File: config.mk
export PLATFORM = ihp-sg13g2
export DESIGN_NAME = mod47_horner_seq
export DESIGN_NICKNAME = d
export VERILOG_FILES = /design/src/rtl/mod47_horner_seq.sv
export SDC_FILE = /design/constraint.sdc
export NUM_CORES = 1
export LEC_CHECK = 0
export ABC_CLOCK_PERIOD_IN_PS = 1300
export BUFFER_PORTS_ARGS = -buffer_cell sg13g2_buf_2
export CAP_MARGIN = 20
export CORE_UTILIZATION = 56
export DETAILED_ROUTE_END_ITERATION = 7
export PLACE_DENSITY = 0.78
export SLEW_MARGIN = 30
export SYNTH_ARGS = -nofsm -noshare
export SYNTH_HDL_FRONTEND = slang
export SYNTH_SLANG_ARGS = --single-unit
export TNS_END_PERCENT = 10
File: constraint.sdc
create_clock -name clk -period 1.3 [get_ports clk]
set_clock_uncertainty 0.1 [all_clocks]
set_input_delay 0 -clock clk [delete_from_list [all_inputs] [get_ports clk]]
set_output_delay 0 -clock clk [all_outputs]
set_load 0.05 [all_outputs]
File: src/rtl/mod47_horner_seq.sv
// mod47_horner_seq
//
// Evaluates a digit frame by Horner's rule, acc = (acc*33 + d) mod 47. One
// x33-mod-47 constant unit and one mod-47 adder are shared across the steps.
// Each digit takes three cycles: ACC (accept), MUL (p = acc*33 mod 47) and
// ADD (acc = p + d mod 47). When the frame closes, the residue waits in DONE
// until downstream accepts it.
//
// Handshake semantics (both streams): a transfer happens on a rising clk edge
// where valid and ready are both high. A producer holds valid and its payload
// steady until that edge. in_ready and out_valid are pure functions of the
// FSM state. They never depend combinationally on in_valid or out_ready.
//
// Ports:
//   clk        clock, all state changes on the rising edge
//   rst        synchronous, active-high reset
//   in_valid   digit available
//   in_ready   block can accept a digit (ACC state only)
//   in_digit   6-bit digit, legal 0..46 (47..63 are folded and flagged)
//   in_last    final digit of the frame, qualified by the input handshake
//   out_valid  frame residue available (DONE state)
//   out_ready  downstream accepts the residue
//   out_res    residue register, 0..46, follows acc at all times
//   out_err    frame error flag, meaningful while out_valid is high
//   busy       high in any state except ACC with an empty digit count
//   dbg_state  FSM state: 0=ACC, 1=MUL, 2=ADD, 3=DONE
module mod47_horner_seq #(
    parameter int NDIG = 8,
    parameter int CW   = 8
) (
    input  logic       clk,
    input  logic       rst,
    input  logic       in_valid,
    output logic       in_ready,
    input  logic [5:0] in_digit,
    input  logic       in_last,
    output logic       out_valid,
    input  logic       out_ready,
    output logic [5:0] out_res,
    output logic       out_err,
    output logic       busy,
    output logic [1:0] dbg_state
);

    typedef enum logic [1:0] {
        S_ACC  = 2'd0,
        S_MUL  = 2'd1,
        S_ADD  = 2'd2,
        S_DONE = 2'd3
    } state_t;

    // Exact (a*33) mod 47 for a < 47. The product is below 47*64, so a
    // restoring reduction by 47<<5 down to 47<<0 leaves the remainder
    // without a divider.
    function automatic logic [5:0] mul33_mod47(input logic [5:0] a);
        logic [10:0] x;
        x = 11'(a) * 11'd33;
        for (int i = 5; i >= 0; i--) begin
            if (x >= (11'd47 << i)) begin
                x = x - (11'd47 << i);
            end
        end
        return x[5:0];
    endfunction

    // Fold an out-of-range digit (47..63) back into 0..16.
    function automatic logic [5:0] reduce47(input logic [5:0] x);
        return (x >= 6'd47) ? (x - 6'd47) : x;
    endfunction

    state_t          state_q, state_d;
    logic [5:0]      acc_q, acc_d;
    logic [5:0]      p_q, p_d;
    logic [5:0]      d_q, d_d;
    logic            last_q, last_d;
    logic            err_q, err_d;
    logic [CW-1:0]   cnt_q, cnt_d;

    logic            in_hs;
    logic            cnt_at_max;
    logic [6:0]      sum;
    logic [6:0]      sum_sub;

    assign in_hs      = in_valid & in_ready;
    assign cnt_at_max = (cnt_q == CW'(NDIG - 1));
    assign sum        = {1'b0, p_q} + {1'b0, d_q};
    assign sum_sub    = sum - 7'd47;

    // ---------------- state register ----------------
    always_ff @(posedge clk) begin
        if (rst) begin
            state_q <= S_ACC;
        end else begin
            state_q <= state_d;
        end
    end

    // ---------------- next-state logic ----------------
    always_comb begin
        state_d = state_q;
        case (state_q)
            S_ACC:   if (in_hs)     state_d = S_MUL;
            S_MUL:                  state_d = S_ADD;
            S_ADD:                  state_d = last_q ? S_DONE : S_ACC;
            S_DONE:  if (out_ready) state_d = S_ACC;
            default:                state_d = S_ACC;
        endcase
    end

    // ---------------- outputs ----------------
    always_comb begin
        in_ready  = (state_q == S_ACC);
        out_valid = (state_q == S_DONE);
        out_err   = (state_q == S_DONE) ? err_q : 1'b0;
        out_res   = acc_q;
        busy      = !((state_q == S_ACC) && (cnt_q == '0));
        dbg_state = state_q;
    end

    // ---------------- datapath ----------------
    always_comb begin
        acc_d  = acc_q;
        p_d    = p_q;
        d_d    = d_q;
        last_d = last_q;
        err_d  = err_q;
        cnt_d  = cnt_q;
        case (state_q)
            S_ACC: begin
                if (in_hs) begin
                    d_d    = reduce47(in_digit);
                    // The NDIG-th digit closes the frame even without in_last.
                    last_d = in_last | cnt_at_max;
                    cnt_d  = cnt_q + CW'(1);
                    if (in_digit >= 6'd47)       err_d = 1'b1;
                    if (cnt_at_max && !in_last)  err_d = 1'b1;
                end
            end
            S_MUL: begin
                p_d = mul33_mod47(acc_q);
            end
            S_ADD: begin
                // p and d are both < 47, so one conditional subtract is enough.
                acc_d = (sum >= 7'd47) ? sum_sub[5:0] : sum[5:0];
            end
            S_DONE: begin
                if (out_ready) begin
                    acc_d = '0;
                    cnt_d = '0;
                    err_d = 1'b0;
                end
            end
            default: ;
        endcase
    end

    always_ff @(posedge clk) begin
        if (rst) begin
            acc_q  <= '0;
            p_q    <= '0;
            d_q    <= '0;
            last_q <= 1'b0;
            err_q  <= 1'b0;
            cnt_q  <= '0;
        end else begin
            acc_q  <= acc_d;
            p_q    <= p_d;
            d_q    <= d_d;
            last_q <= last_d;
            err_q  <= err_d;
            cnt_q  <= cnt_d;
        end
    end

endmodule

## After elaboration in Yosys (flattened, before gate mapping)

Index checks and enable logic that the tools add are counted.

- Bits of input ports: 11
- Flip-flop bits (word level): 30
- Word-level logic and storage cells: 76
- Output and inout port bits: 12

- Add/sub/neg operators: 10
- Reductions and logical operators: 13
- $mul: 1
- Equal/unequal tests: 7
- Mux-type cells: 28
- Bitwise operators: 2
- $lt $le $gt $ge: 8

Operators with widths:

| operator | number |
|---|---|
| 2-to-1 mux 11 bit | 10 |
| 2-to-1 mux 6 bit | 4 |
| subtractor 6 bit, second input constant | 3 |
| 2-to-1 mux 8 bit | 2 |
| one-hot mux 8 bit (2 select lines) | 1 |
| one-hot mux 6 bit (2 select lines) | 1 |
| >= comparator 11 x 10 -> 1 bit, second input constant | 1 |
| >= comparator 11 bit, second input constant | 1 |
| >= comparator 11 x 6 -> 1 bit, second input constant | 1 |
| >= comparator 11 x 7 -> 1 bit, second input constant | 1 |
| >= comparator 11 x 8 -> 1 bit, second input constant | 1 |
| >= comparator 11 x 9 -> 1 bit, second input constant | 1 |
| multiplier 6 x 6 -> 11 bit, second input constant | 1 |
| subtractor 11 x 10 -> 11 bit, second input constant | 1 |
| subtractor 11 bit, second input constant | 1 |
| subtractor 11 x 7 -> 11 bit, second input constant | 1 |
| subtractor 11 x 8 -> 11 bit, second input constant | 1 |
| subtractor 11 x 9 -> 11 bit, second input constant | 1 |
| adder 8 x 1 -> 8 bit, second input constant | 1 |
| == test 8 x 3 -> 1 bit, second input constant | 1 |
| logical NOT 8 bit | 1 |
| one-hot mux 2 bit (4 select lines) | 1 |
| adder 6 x 6 -> 7 bit | 1 |
| >= comparator 7 x 6 -> 1 bit, second input constant | 1 |
| other kinds (17) | 30 |

## Logic depth before layout (Yosys ltp)

Gate-level depths: netlist of run 1.

- Depth after elaboration: 18
- Depth in mapped cells: 9
- Mapped depth without buffers: 7

## Worst setup path after synthesis of run 1

OpenSTA, ideal clock, no wires.

- Kind: register -> register
- From: register state_q[0] (netlist: dbg_state[0])
- To: register cnt_q[7]
- Setup slack: -0.388 ns
- Stages on the path, launching flop included: 10
- Arrival time: 1.465 ns
- Clock period less this slack: 1.688 ns
- Cells stage by stage: dfrbpq_1 > buf_8 > and2_1 > buf_1 > a22oi_1 > nor2_2 > nand4_1 > or2_1 > xor2_1 > nor2_2

RTL lines:

| what | line | source |
|---|---|---|
| from (decl) | 71 | `state_t state_q, state_d;` |
| from (signal assigned) | 94 | `state_q <= state_d;` |
| == test 2 bit (*) | -- |  |
| via out_valid | 37 | `output logic out_valid,` |
| inequality test 2 x 1 -> 1 bit (no source line) or nonzero test 2 bit (tied branches) | -- |  |
| AND reduction 3 bit (no source line) | -- |  |
| to (signal assigned) | 171 | `cnt_q <= cnt_d;` |
| to (decl) | 77 | `logic [CW-1:0] cnt_q, cnt_d;` |

Mark *: on every way through the listed nets, which the timed path passes. The rest lies on a longest branch.
A chain may end at the register's enable or synchronous reset.

## Worst setup path after layout of run 1

- From: register p_q[1]
- To: register acc_q[4] (netlist: out_res[4])

- Word-level cells in the longest chain between the ends: 4

Ends and longest elaborated chain:

| what | line | source |
|---|---|---|
| from (decl) | 73 | `logic [5:0] p_q, p_d;` |
| from (signal assigned) | 167 | `p_q <= p_d;` |
| adder 6 x 6 -> 7 bit (*) | 86 | `assign sum = {1'b0, p_q} + {1'b0, d_q};` |
| subtractor 6 bit or >= comparator 7 x 6 -> 1 bit (tied branches) | 87, 144 |  |
| 2-to-1 mux 6 bit (*) | 144 | `acc_d = (sum >= 7'd47) ? sum_sub[5:0] : sum[5:0];` |
| one-hot mux 6 bit (2 select lines) (*) | 128 | `case (state_q)` |
| to (signal assigned) | 159 | `acc_q <= '0;` |
| to (signal assigned) | 166 | `acc_q <= acc_d;` |
| to (decl) | 72 | `logic [5:0] acc_q, acc_d;` |

Mark *: on every way between the ends. The rest lies on a longest branch, timed or not.

==> results.ini, run 1 <==
[worst_setup_path]
arrival_ns = 1.43
critPathLaunchType = flop
r2r_end = out_res[4]
max_stage_delay_ns = 0.20
r2r-start = p_q[1]
critPathSlowestCell = dfrbpq_2
crit_buf_inv = 2
r2r_slack_ns = -0.13
crit_start = p_q[1]
worstSetupPathType = reg -> reg
cp.depth = 8
worst_r2r_path_depth = 8
cp_max_fo = 5
crit_required_ns = 1.30
endpoint = out_res[4]
crit_family = compound AO/OA/AOI/OAI gates
worstPathCellList = buf_2 > a22oi_1 > o21ai_1 > xnor2_1 > o21ai_1 > buf_1 > nand4_1 > nand4_1
endpoint_kind = flop

[power]
p_sw_uw = 552
combPwrFrac_pct = 20.6
ir_worst_vdd_uv = 3890
intPower_mw = 1.80
power_frac_seq_pct = 56.6
power.leakage_nw = 187
swShare_pct = 23.4
clockPowerShare_pct = 22.8
p_per_area_mw_per_mm2 = 356
finalPower_mw = 2.35

[route]
viasPerCell = 6.05
vias = 3431
first_iter_violations = 339
wl_per_cell_um = 20.6
drt_pre_antenna_iters = 5
ant_nets = 0
remaining_drc_errors = 0
wl_mm = 11.7

[sta]
maxSlewViolCount = 0
rsz0062_at_grt = true
tns_ns = -0.818
drv_fanout = 0
tightest_slew_ns = 0.297
maxSlewHeadroom_pct = 88.1
setup_viol = 12
hold_viol = 0
timing.final.ws_setup_ns = -0.128
max_clock_freq_mhz = 700
post-route-min-period_ns = 1.43
period_share_pct = 110

[floorplan]
die_w_um = 131
ioPinCount = 23
core-area_mm2 = 0.00907
die_h_um = 131
die-area_mm2 = 0.0173
initial_core_util_pct = 57.3
rows = 25
taps = 0

[logic_synthesis]
ys_types = 31
yosys.area.top_type_share_pct = 28.3
yosysWarningCount = 1
netlist_area_mm2 = 0.00520
synth-seq-cells = 30
synthTopCellsByArea = dfrbpq_1, nor2_1, a21oi_1
synth.avg_cell_area_um2 = 12.6
seq_area_frac_synth_pct = 28.3
syn_inst = 413
synth_top_area_cell = dfrbpq_1

[global_routing]
antenna_found_initial = 0
grt_start_max_net_pins = 9
grt_pass1_wl_mm = 19.3
busiest_layer = Metal2
grt_pass1_vias = 3269
gr-usage-metal3_pct = 13.4
overflow = 0
globalRouteTotalUtil_pct = 9.58
gr-usage-metal2_pct = 26.3
use_metal4_pct = 0.355

[placement]
hpwl_mm = 8.98
placedCellCount = 538
gp_congestion = 0.523
io_buffers = 22

[layout]
regArea_mm2 = 0.00149
syn_to_final_growth_pct = 27.1
diodes = 0
drive_gt1_share_pct = 14.5
fin_cells = 567
fill_cells = 459
multi_input_area_mm2 = 0.00326
layout.nets = 574
final_cell_mix = buf_1, nor2_1, nand2_1
layout_commonest_cell = buf_1

[job]
cap_viol_max_count = 0

[cts]
cts_max_level = 3
cts_made_buffers = 9
clkTransAtPathRegs_ns = 0.04
cts_tree = built
cts.sinks = 30
clockBufferDepth = 2
root_buffer = buf_4
clkLatencyLatePin_ns = 0.23

[status]
violations = setup timing
outcome = complete, but fails checks

[worst_hold_path]
min-delay-path-class = in -> reg

==> layout make-up <==
cell class	count	area share [%]
multi-input cells	324	49.3
flip-flops and latches	30	22.5
repair buffers	149	20.7
tie cells	30	3.29
clock buffers	13	2.41
inverters	19	1.56
clock inverters	2	0.165
==> sequential cells by signal (all words and copies together), names as in the netlist <==
signal	cells
cnt_q	8
d_q	6
out_res	6
p_q	6
dbg_state	2
err_q	1
last_q	1
==> logic make-up after synthesis <==
kind of cell | count (synthesis) | share of synthesized area, %
simple gates | 192 | 32.5
compound gates | 102 | 20.3
buf+inv | 58 | 9.81
flops | 30 | 28.3
xor+xnor | 22 | 6.14
mux | 8 | 2.79
other cells | 1 | 0.140
==> stage by stage <==
stage | area (um^2) | setup WS (ns) | hold slack (ns) | util (%)
finish | 6610 | -0.128 | 0.187 | 72.9
global route | 6610 | -0.210 | 0.176 | 72.9
CTS | 6580 | -0.0883 | 0.174 | 72.6
detailed placement | 6150 | -0.0894 | 0.0577 | 67.8
global placement | 6150 | -0.0544 | 0.0569 | 67.8
floorplan | 5420 | -0.237 | 0.0230 | -
==> repair_timing <==
item / in CTS / in global routing
setup buffers: 4 / 0
pin swaps: 19 / 5
endpoints found under the hold margin: 13 / 0
hold buffers: 10 / 0
resized for setup: 15 / 6
endpoints found under the setup margin: 12 / 17
==> cell usage after synthesis, drive strengths merged <==
| cell type | number |
|---|---|
| a21o | 8 |
| a21oi | 36 |
| a221oi | 14 |
| a22oi | 12 |
| and2 | 8 |
| and3 | 1 |
| buf | 39 |
| dfrbpq | 30 |
| inv | 19 |
| mux2 | 8 |
| nand2 | 38 |
| nand2b | 11 |
| nand3 | 17 |
| nand3b | 5 |
| nand4 | 13 |
| nor2 | 50 |
| nor2b | 12 |
| nor3 | 18 |
| nor4 | 7 |
| o21ai | 32 |
| or2 | 7 |
| or3 | 5 |
| tiehi | 1 |
| xnor2 | 10 |
| xor2 | 12 |
==> power by group through the flow <==
stage	logic [mW]	registers, mW	clock network [mW]
global route	0.534	1.33	0.602
finish	0.486	1.33	0.537
CTS	0.471	1.33	0.546
floorplan	0.314	1.34	0
global placement	0.428	1.34	0
detailed placement	0.439	1.34	0
==> worst min-delay path by stage <==
stage          startpoint  endpoint  depth (start not counted)
2_1_floorplan    in_valid  cnt_q[1]                          2
3_3_place_gp          rst    p_q[4]                          2
3_5_place_dp          rst    p_q[4]                          2
4_1_cts               rst    p_q[4]                          3
5_1_grt               rst    p_q[4]                          3
6_report              rst    p_q[4]                          3
==> worst register-to-register path: cells and delay by family (launching register included) <==
| kind | cells | stage delay, ns |
|---|---|---|
| flops | 1 | 0.20 |
| buf+inv | 2 | 0.22 |
| compound gates | 3 | 0.49 |
| xor+xnor | 1 | 0.12 |
| simple gates | 2 | 0.19 |
==> layer usage <==
layer	routed length, um	vias to the layer above	share of wire, %
Metal5	21	-	0.18
Metal1	-	1740	-
Metal4	968	2	8.3
Metal3	4730	173	41
Metal2	5950	1516	51
Power figures use the tool's default switching activity.
==> inputs of run 2 (changes only) <==
- ABC_AREA: default -> 1
- CORE_UTILIZATION: 56 -> 55
==> run 2 against run 1 <==
  * The run still ends with setup timing unresolved
  * Synthesized cell count fell by 9.4%
  * Clock-buffer cell count rose by 1
  * Largest power group unchanged
  * Critical path depth rose by 27
  * Clock power about the same
  * Final area shrank 3.8%
  * Via count decreased by 10%
  * Critical path type unchanged
  * Wire length shrank 12%
  * Total power up 3.0%
  * Global-route usage fell by 0.46 points
  * Area after synthesis down 14%
==> results.ini, run 2 <==
[status]
outcome = complete, but fails checks
violations = setup timing

[route]
drt_pre_antenna_iters = 4
ant_nets = 0
remaining_drc_errors = 0
wl_mm = 10.2
wl_per_cell_um = 17.4
vias = 3083
first_iter_violations = 306
viasPerCell = 5.26

[layout]
drive_gt1_share_pct = 21.2
utilization_pct = 82.0
multi_input_area_mm2 = 0.00279
layout_commonest_cell = buf_1
fill_cells = 351
layout.nets = 592
final_area_mm2 = 0.00636
diodes = 0
regArea_mm2 = 0.00148
top_register = cnt_q
largest_reg_flops = 8
final_cell_mix = buf_1, nand2_1, nand2_2
syn_to_final_growth_pct = 42.9

[logic_synthesis]
seq_area_frac_synth_pct = 33.0
yosysMostFrequentCell = nand2_1
synth_top_area_cell = dfrbpq_1
yosysWarningCount = 1
yosys-top-cells-count = nand2_1, inv_1, a21oi_1
synth-seq-cells = 30
netlist_area_mm2 = 0.00445
syn_inst = 374
synthTopCellsByArea = dfrbpq_1, nand2_1, nand2_2
ys.flop_type = dfrbpq_1
synth.avg_cell_area_um2 = 11.9
ys_types = 23
yosys.area.top_type_share_pct = 33.0

[global_routing]
grt_pass1_vias = 2818
grt_pass1_wl_mm = 16.6
globalRouteTotalUtil_pct = 9.13
grt_start_max_net_pins = 9
antenna_found_initial = 0
overflow = 0

[sta]
timing.final.ws_setup_ns = -1.78
tns_ns = -14.25
maxSlewViolCount = 0
post-route-min-period_ns = 3.08
rsz0062_at_grt = true
finalHoldWorstSlack_ns = 0.0168
max_clock_freq_mhz = 325
setup_viol = 12
period_share_pct = 237
tightest_slew_ns = 0.327
drv_fanout = 0
hold_viol = 0
maxSlewHeadroom_pct = 87.0

[power]
ir_worst_vdd_uv = 6960
finalPower_mw = 2.42
power.leakage_nw = 125
p_per_area_mw_per_mm2 = 381

[floorplan]
rows = 23
initial_core_util_pct = 57.4
die_w_um = 125
die_h_um = 125
ioPinCount = 23
taps = 0
core-area_mm2 = 0.00776
die-area_mm2 = 0.0156

[cts]
root_buffer = buf_4
cts_max_level = 3
clockBufferDepth = 2
cts_made_buffers = 9
clkTransAtPathRegs_ns = 0.04
clkLatencyLatePin_ns = 0.22
cts.sinks = 30
cts_tree = built

[job]
cap_viol_max_count = 0

[worst_setup_path]
max_stage_delay_ns = 0.20
arrival_ns = 3.08
crit_family = simple AND/OR/NAND/NOR gates
cp_max_fo = 6
endpoint_kind = flop
worstSetupPathType = reg -> reg
critPathLaunchType = flop
crit_required_ns = 1.30
critPathSlowestCell = dfrbpq_2
cpMostUsedCell = nand2_2
crit_buf_inv = 2

[placement]
io_buffers = 22
hpwl_mm = 7.55
place_area_mm2 = 0.00566
gp_congestion = 0.496

[worst_hold_path]
min-delay-path-class = in -> reg

run 2: changes by cell type after synthesis, moves of 13 or more:
cell	change
buf_1	-16
nand2_1	+51
nor2_1	-25
a221oi_1	-13
inv_1	+30
nand2_2	+28
run 2: tightest hold or removal path: cells and delay by family:
kind                   cells  cell delay [ns]
buffers and inverters      2             0.10
AOI/OAI and AO/OA          2             0.15
and+or+nand+nor            1             0.05
run 2: path summary, 6_finish.rpt:
check	start	end	slack, ns	cells past startpoint
worst min-delay path	in_digit[2]	d_q[4]	0.02	5
worst min register to register	cnt_q[2]	cnt_q[2]	0.20	2
worst max register to register	out_res[0]	p_q[2]	-1.78	35
worst max-delay path	out_res[0]	p_q[2]	-1.78	35
run 2: per-stage QoR:
step,worst slack (ns),cells
floorplan,-1.62,403
global placement,-1.56,534
detailed placement,-1.71,534
CTS,-1.66,581
global route,-2.03,586
finish,-1.78,586
run 2: per-layer routing:
layer | track usage (%) | wire length (um)
Metal2 | 28.0 | 6010
Metal3 | 10.6 | 3340
Metal4 | 0.275 | 854
Metal5 | 0 | 0
run 2: layout make-up:
| class | count | area share, % |
|---|---|---|
| multi-input combinational | 288 | 43.9 |
| sequential | 30 | 23.3 |
| timing repair buffer | 173 | 22.4 |
| inverter | 49 | 4.25 |
| tie | 30 | 3.42 |
| clock buffer | 14 | 2.62 |
| clock inverter | 2 | 0.171 |
run 2: kinds of logic (layout without fill, tap and decap cells):
kind of cell              Yosys count  in the layout  synth area share (%)
xor gates and xnor gates           20             20                  6.52
AOI/OAI and AO/OA                  64             64                  13.5
DFF                                30             30                  33.0
other                               1             30                 0.163
and+or+nand+nor                   204            204                  39.1
buffers and inverters              55            238                  7.70
run 2: repair_timing:
item                                    4_1_cts  5_1_grt
setup buffers                                21        5
gates resized for setup                      20       25
endpoints found under the hold margin        12        0
pin swaps                                    13       22
endpoints found under the setup margin       13       16
gates cloned                                  0        0
hold buffers                                 10        0
run 2: report_power, final:
group	total, mW	switching (mW)	internal (mW)
Sequential	1.34	0.0237	1.32
Clock	0.539	0.238	0.301
Combinational	0.545	0.309	0.236
Total	2.42	0.571	1.85
==> inputs of run 3 (changes only) <==
- CORE_UTILIZATION: 55 -> 56
- CTS_BUF_LIST: default -> sg13g2_buf_8
- PLACE_DENSITY: 0.78 -> 0.79
==> run 3 against run 2 <==
  * The flow still finishes with violations (setup timing)
  * Setup slack worse by 0.12 ns
  * Critical path depth unchanged
  * Via count up 3.5%
  * Largest power group unchanged
==> results.ini, run 3 (same netlist as run 2, synthesis figures left out) <==
[layout]
largest_reg_flops = 8
final_area_mm2 = 0.00649
final_cell_mix = buf_1, nand2_1, nand2_2, inv_1
diodes = 0
fill_cells = 316
top_register = cnt_q
layout.nets = 607
layout_commonest_cell = buf_1
drive_gt1_share_pct = 20.0
syn_to_final_growth_pct = 45.7

[sta]
max_clock_freq_mhz = 313
tightest_slew_ns = 0.291
post-route-min-period_ns = 3.20
hold_viol = 0
setup_viol = 13
maxSlewHeadroom_pct = 88.4
timing.final.ws_setup_ns = -1.90
drv_fanout = 0
rsz0062_at_grt = true
period_share_pct = 246
maxSlewViolCount = 0

[cts]
cts_made_buffers = 9
cts_max_level = 3
cts.sinks = 30
clockBufferDepth = 2
clkTransAtPathRegs_ns = 0.03
cts_tree = built
clkLatencyLatePin_ns = 0.17
root_buffer = buf_8

[worst_setup_path]
max_stage_delay_ns = 0.21
worstSetupPathType = reg -> reg
cp_max_fo = 5
endpoint_kind = flop
critPathSlowestCell = dfrbpq_2
critPathLaunchType = flop
cpMostUsedCell = nand2_2
crit_required_ns = 1.24
arrival_ns = 3.14

[floorplan]
die-area_mm2 = 0.0154
initial_core_util_pct = 57.7
die_h_um = 124
die_w_um = 124
rows = 23
ioPinCount = 23
core-area_mm2 = 0.00772
taps = 0

[job]
cap_viol_max_count = 0

[route]
first_iter_violations = 219
wl_per_cell_um = 18.0
ant_nets = 0
drt_pre_antenna_iters = 4
viasPerCell = 5.31
vias = 3190
remaining_drc_errors = 0
wl_mm = 10.8

[placement]
place_area_mm2 = 0.00568
io_buffers = 22
place_ws_ns = -1.81
hpwl_mm = 7.73
gp_congestion = 0.498

[status]
outcome = complete, but fails checks
violations = setup timing

[power]
ir_worst_vdd_uv = 6290
p_per_area_mw_per_mm2 = 416
finalPower_mw = 2.70
power.leakage_nw = 124

[global_routing]
grt_pass1_vias = 3044
overflow = 0
grt_start_max_net_pins = 9
antenna_found_initial = 0
grt_pass1_wl_mm = 17.3
globalRouteTotalUtil_pct = 9.64

[worst_hold_path]
min-delay-path-class = in -> reg

[run 3: cell types whose count changed in the layout (fill, tap and decap cells not counted), sizes merged]
cell and change:
buf +12, dlygate4sd3 -2, inv +5
[run 3: metal layers]
| metal | wire length, um | global-route usage, % |
|---|---|---|
| Metal2 | 6030 | 27.6 |
| Metal3 | 3950 | 12.6 |
| Metal4 | 871 | 0.335 |
| Metal5 | 0 | 0 |
[run 3: power breakdown]
| group | switching (mW) | internal, mW |
|---|---|---|
| clock network | 0.293 | 0.523 |
| registers | 0.0260 | 1.32 |
| logic | 0.306 | 0.233 |
| total | 0.625 | 2.08 |
[run 3: per-stage QoR]
| step | utilization, % | setup TNS, ns | instances | hold WS [ns] |
|---|---|---|---|---|
| floorplan | - | -17.11 | 403 | 0.00741 |
| global placement | 73.6 | -12.50 | 539 | 0.0594 |
| detailed placement | 73.6 | -13.93 | 539 | 0.0599 |
| CTS | 82.6 | -13.64 | 595 | 0.00279 |
| global route | 84.1 | -17.38 | 601 | 0.0641 |
| finish | 84.1 | -14.67 | 601 | 0.0478 |
[run 3: final timing paths]
check              startpoint  endpoint  slack, ns  cells past startpoint
setup reg to reg   out_res[0]    p_q[1]      -1.90                     35
hold / removal    in_digit[2]    d_q[2]       0.05                      4
setup / recovery   out_res[0]    p_q[1]      -1.90                     35
hold reg to reg      cnt_q[2]  cnt_q[2]       0.20                      2
[run 3: area by class of cell]
type | instances | area [um^2] | share of cell area (%)
Clock buffer | 9 | 212 | 3.27
Clock inverter | 7 | 38.1 | 0.587
Inverter | 49 | 272 | 4.19
Multi-Input combinational cell | 288 | 2770 | 42.7
Sequential cell | 30 | 1480 | 22.8
Tie cell | 30 | 218 | 3.35
Timing Repair Buffer | 188 | 1500 | 23.1
[run 3: repair_timing]
item | 4_1_cts | 5_1_grt
hold endpoints to repair | 10 | 0
setup buffers | 32 | 6
setup endpoints to repair | 13 | 21
hold buffers | 8 | 0
resized for setup | 25 | 18
pin swaps | 21 | 17
[run 3: critical path, delay by kind of cell (launching register included)]
| kind | cells | cell delay [ns] |
|---|---|---|
| AND/OR/NAND/NOR | 29 | 2.26 |
| AO/OA/AOI/OAI | 2 | 0.10 |
| buffers and inverters | 4 | 0.41 |
| flip-flops | 1 | 0.21 |
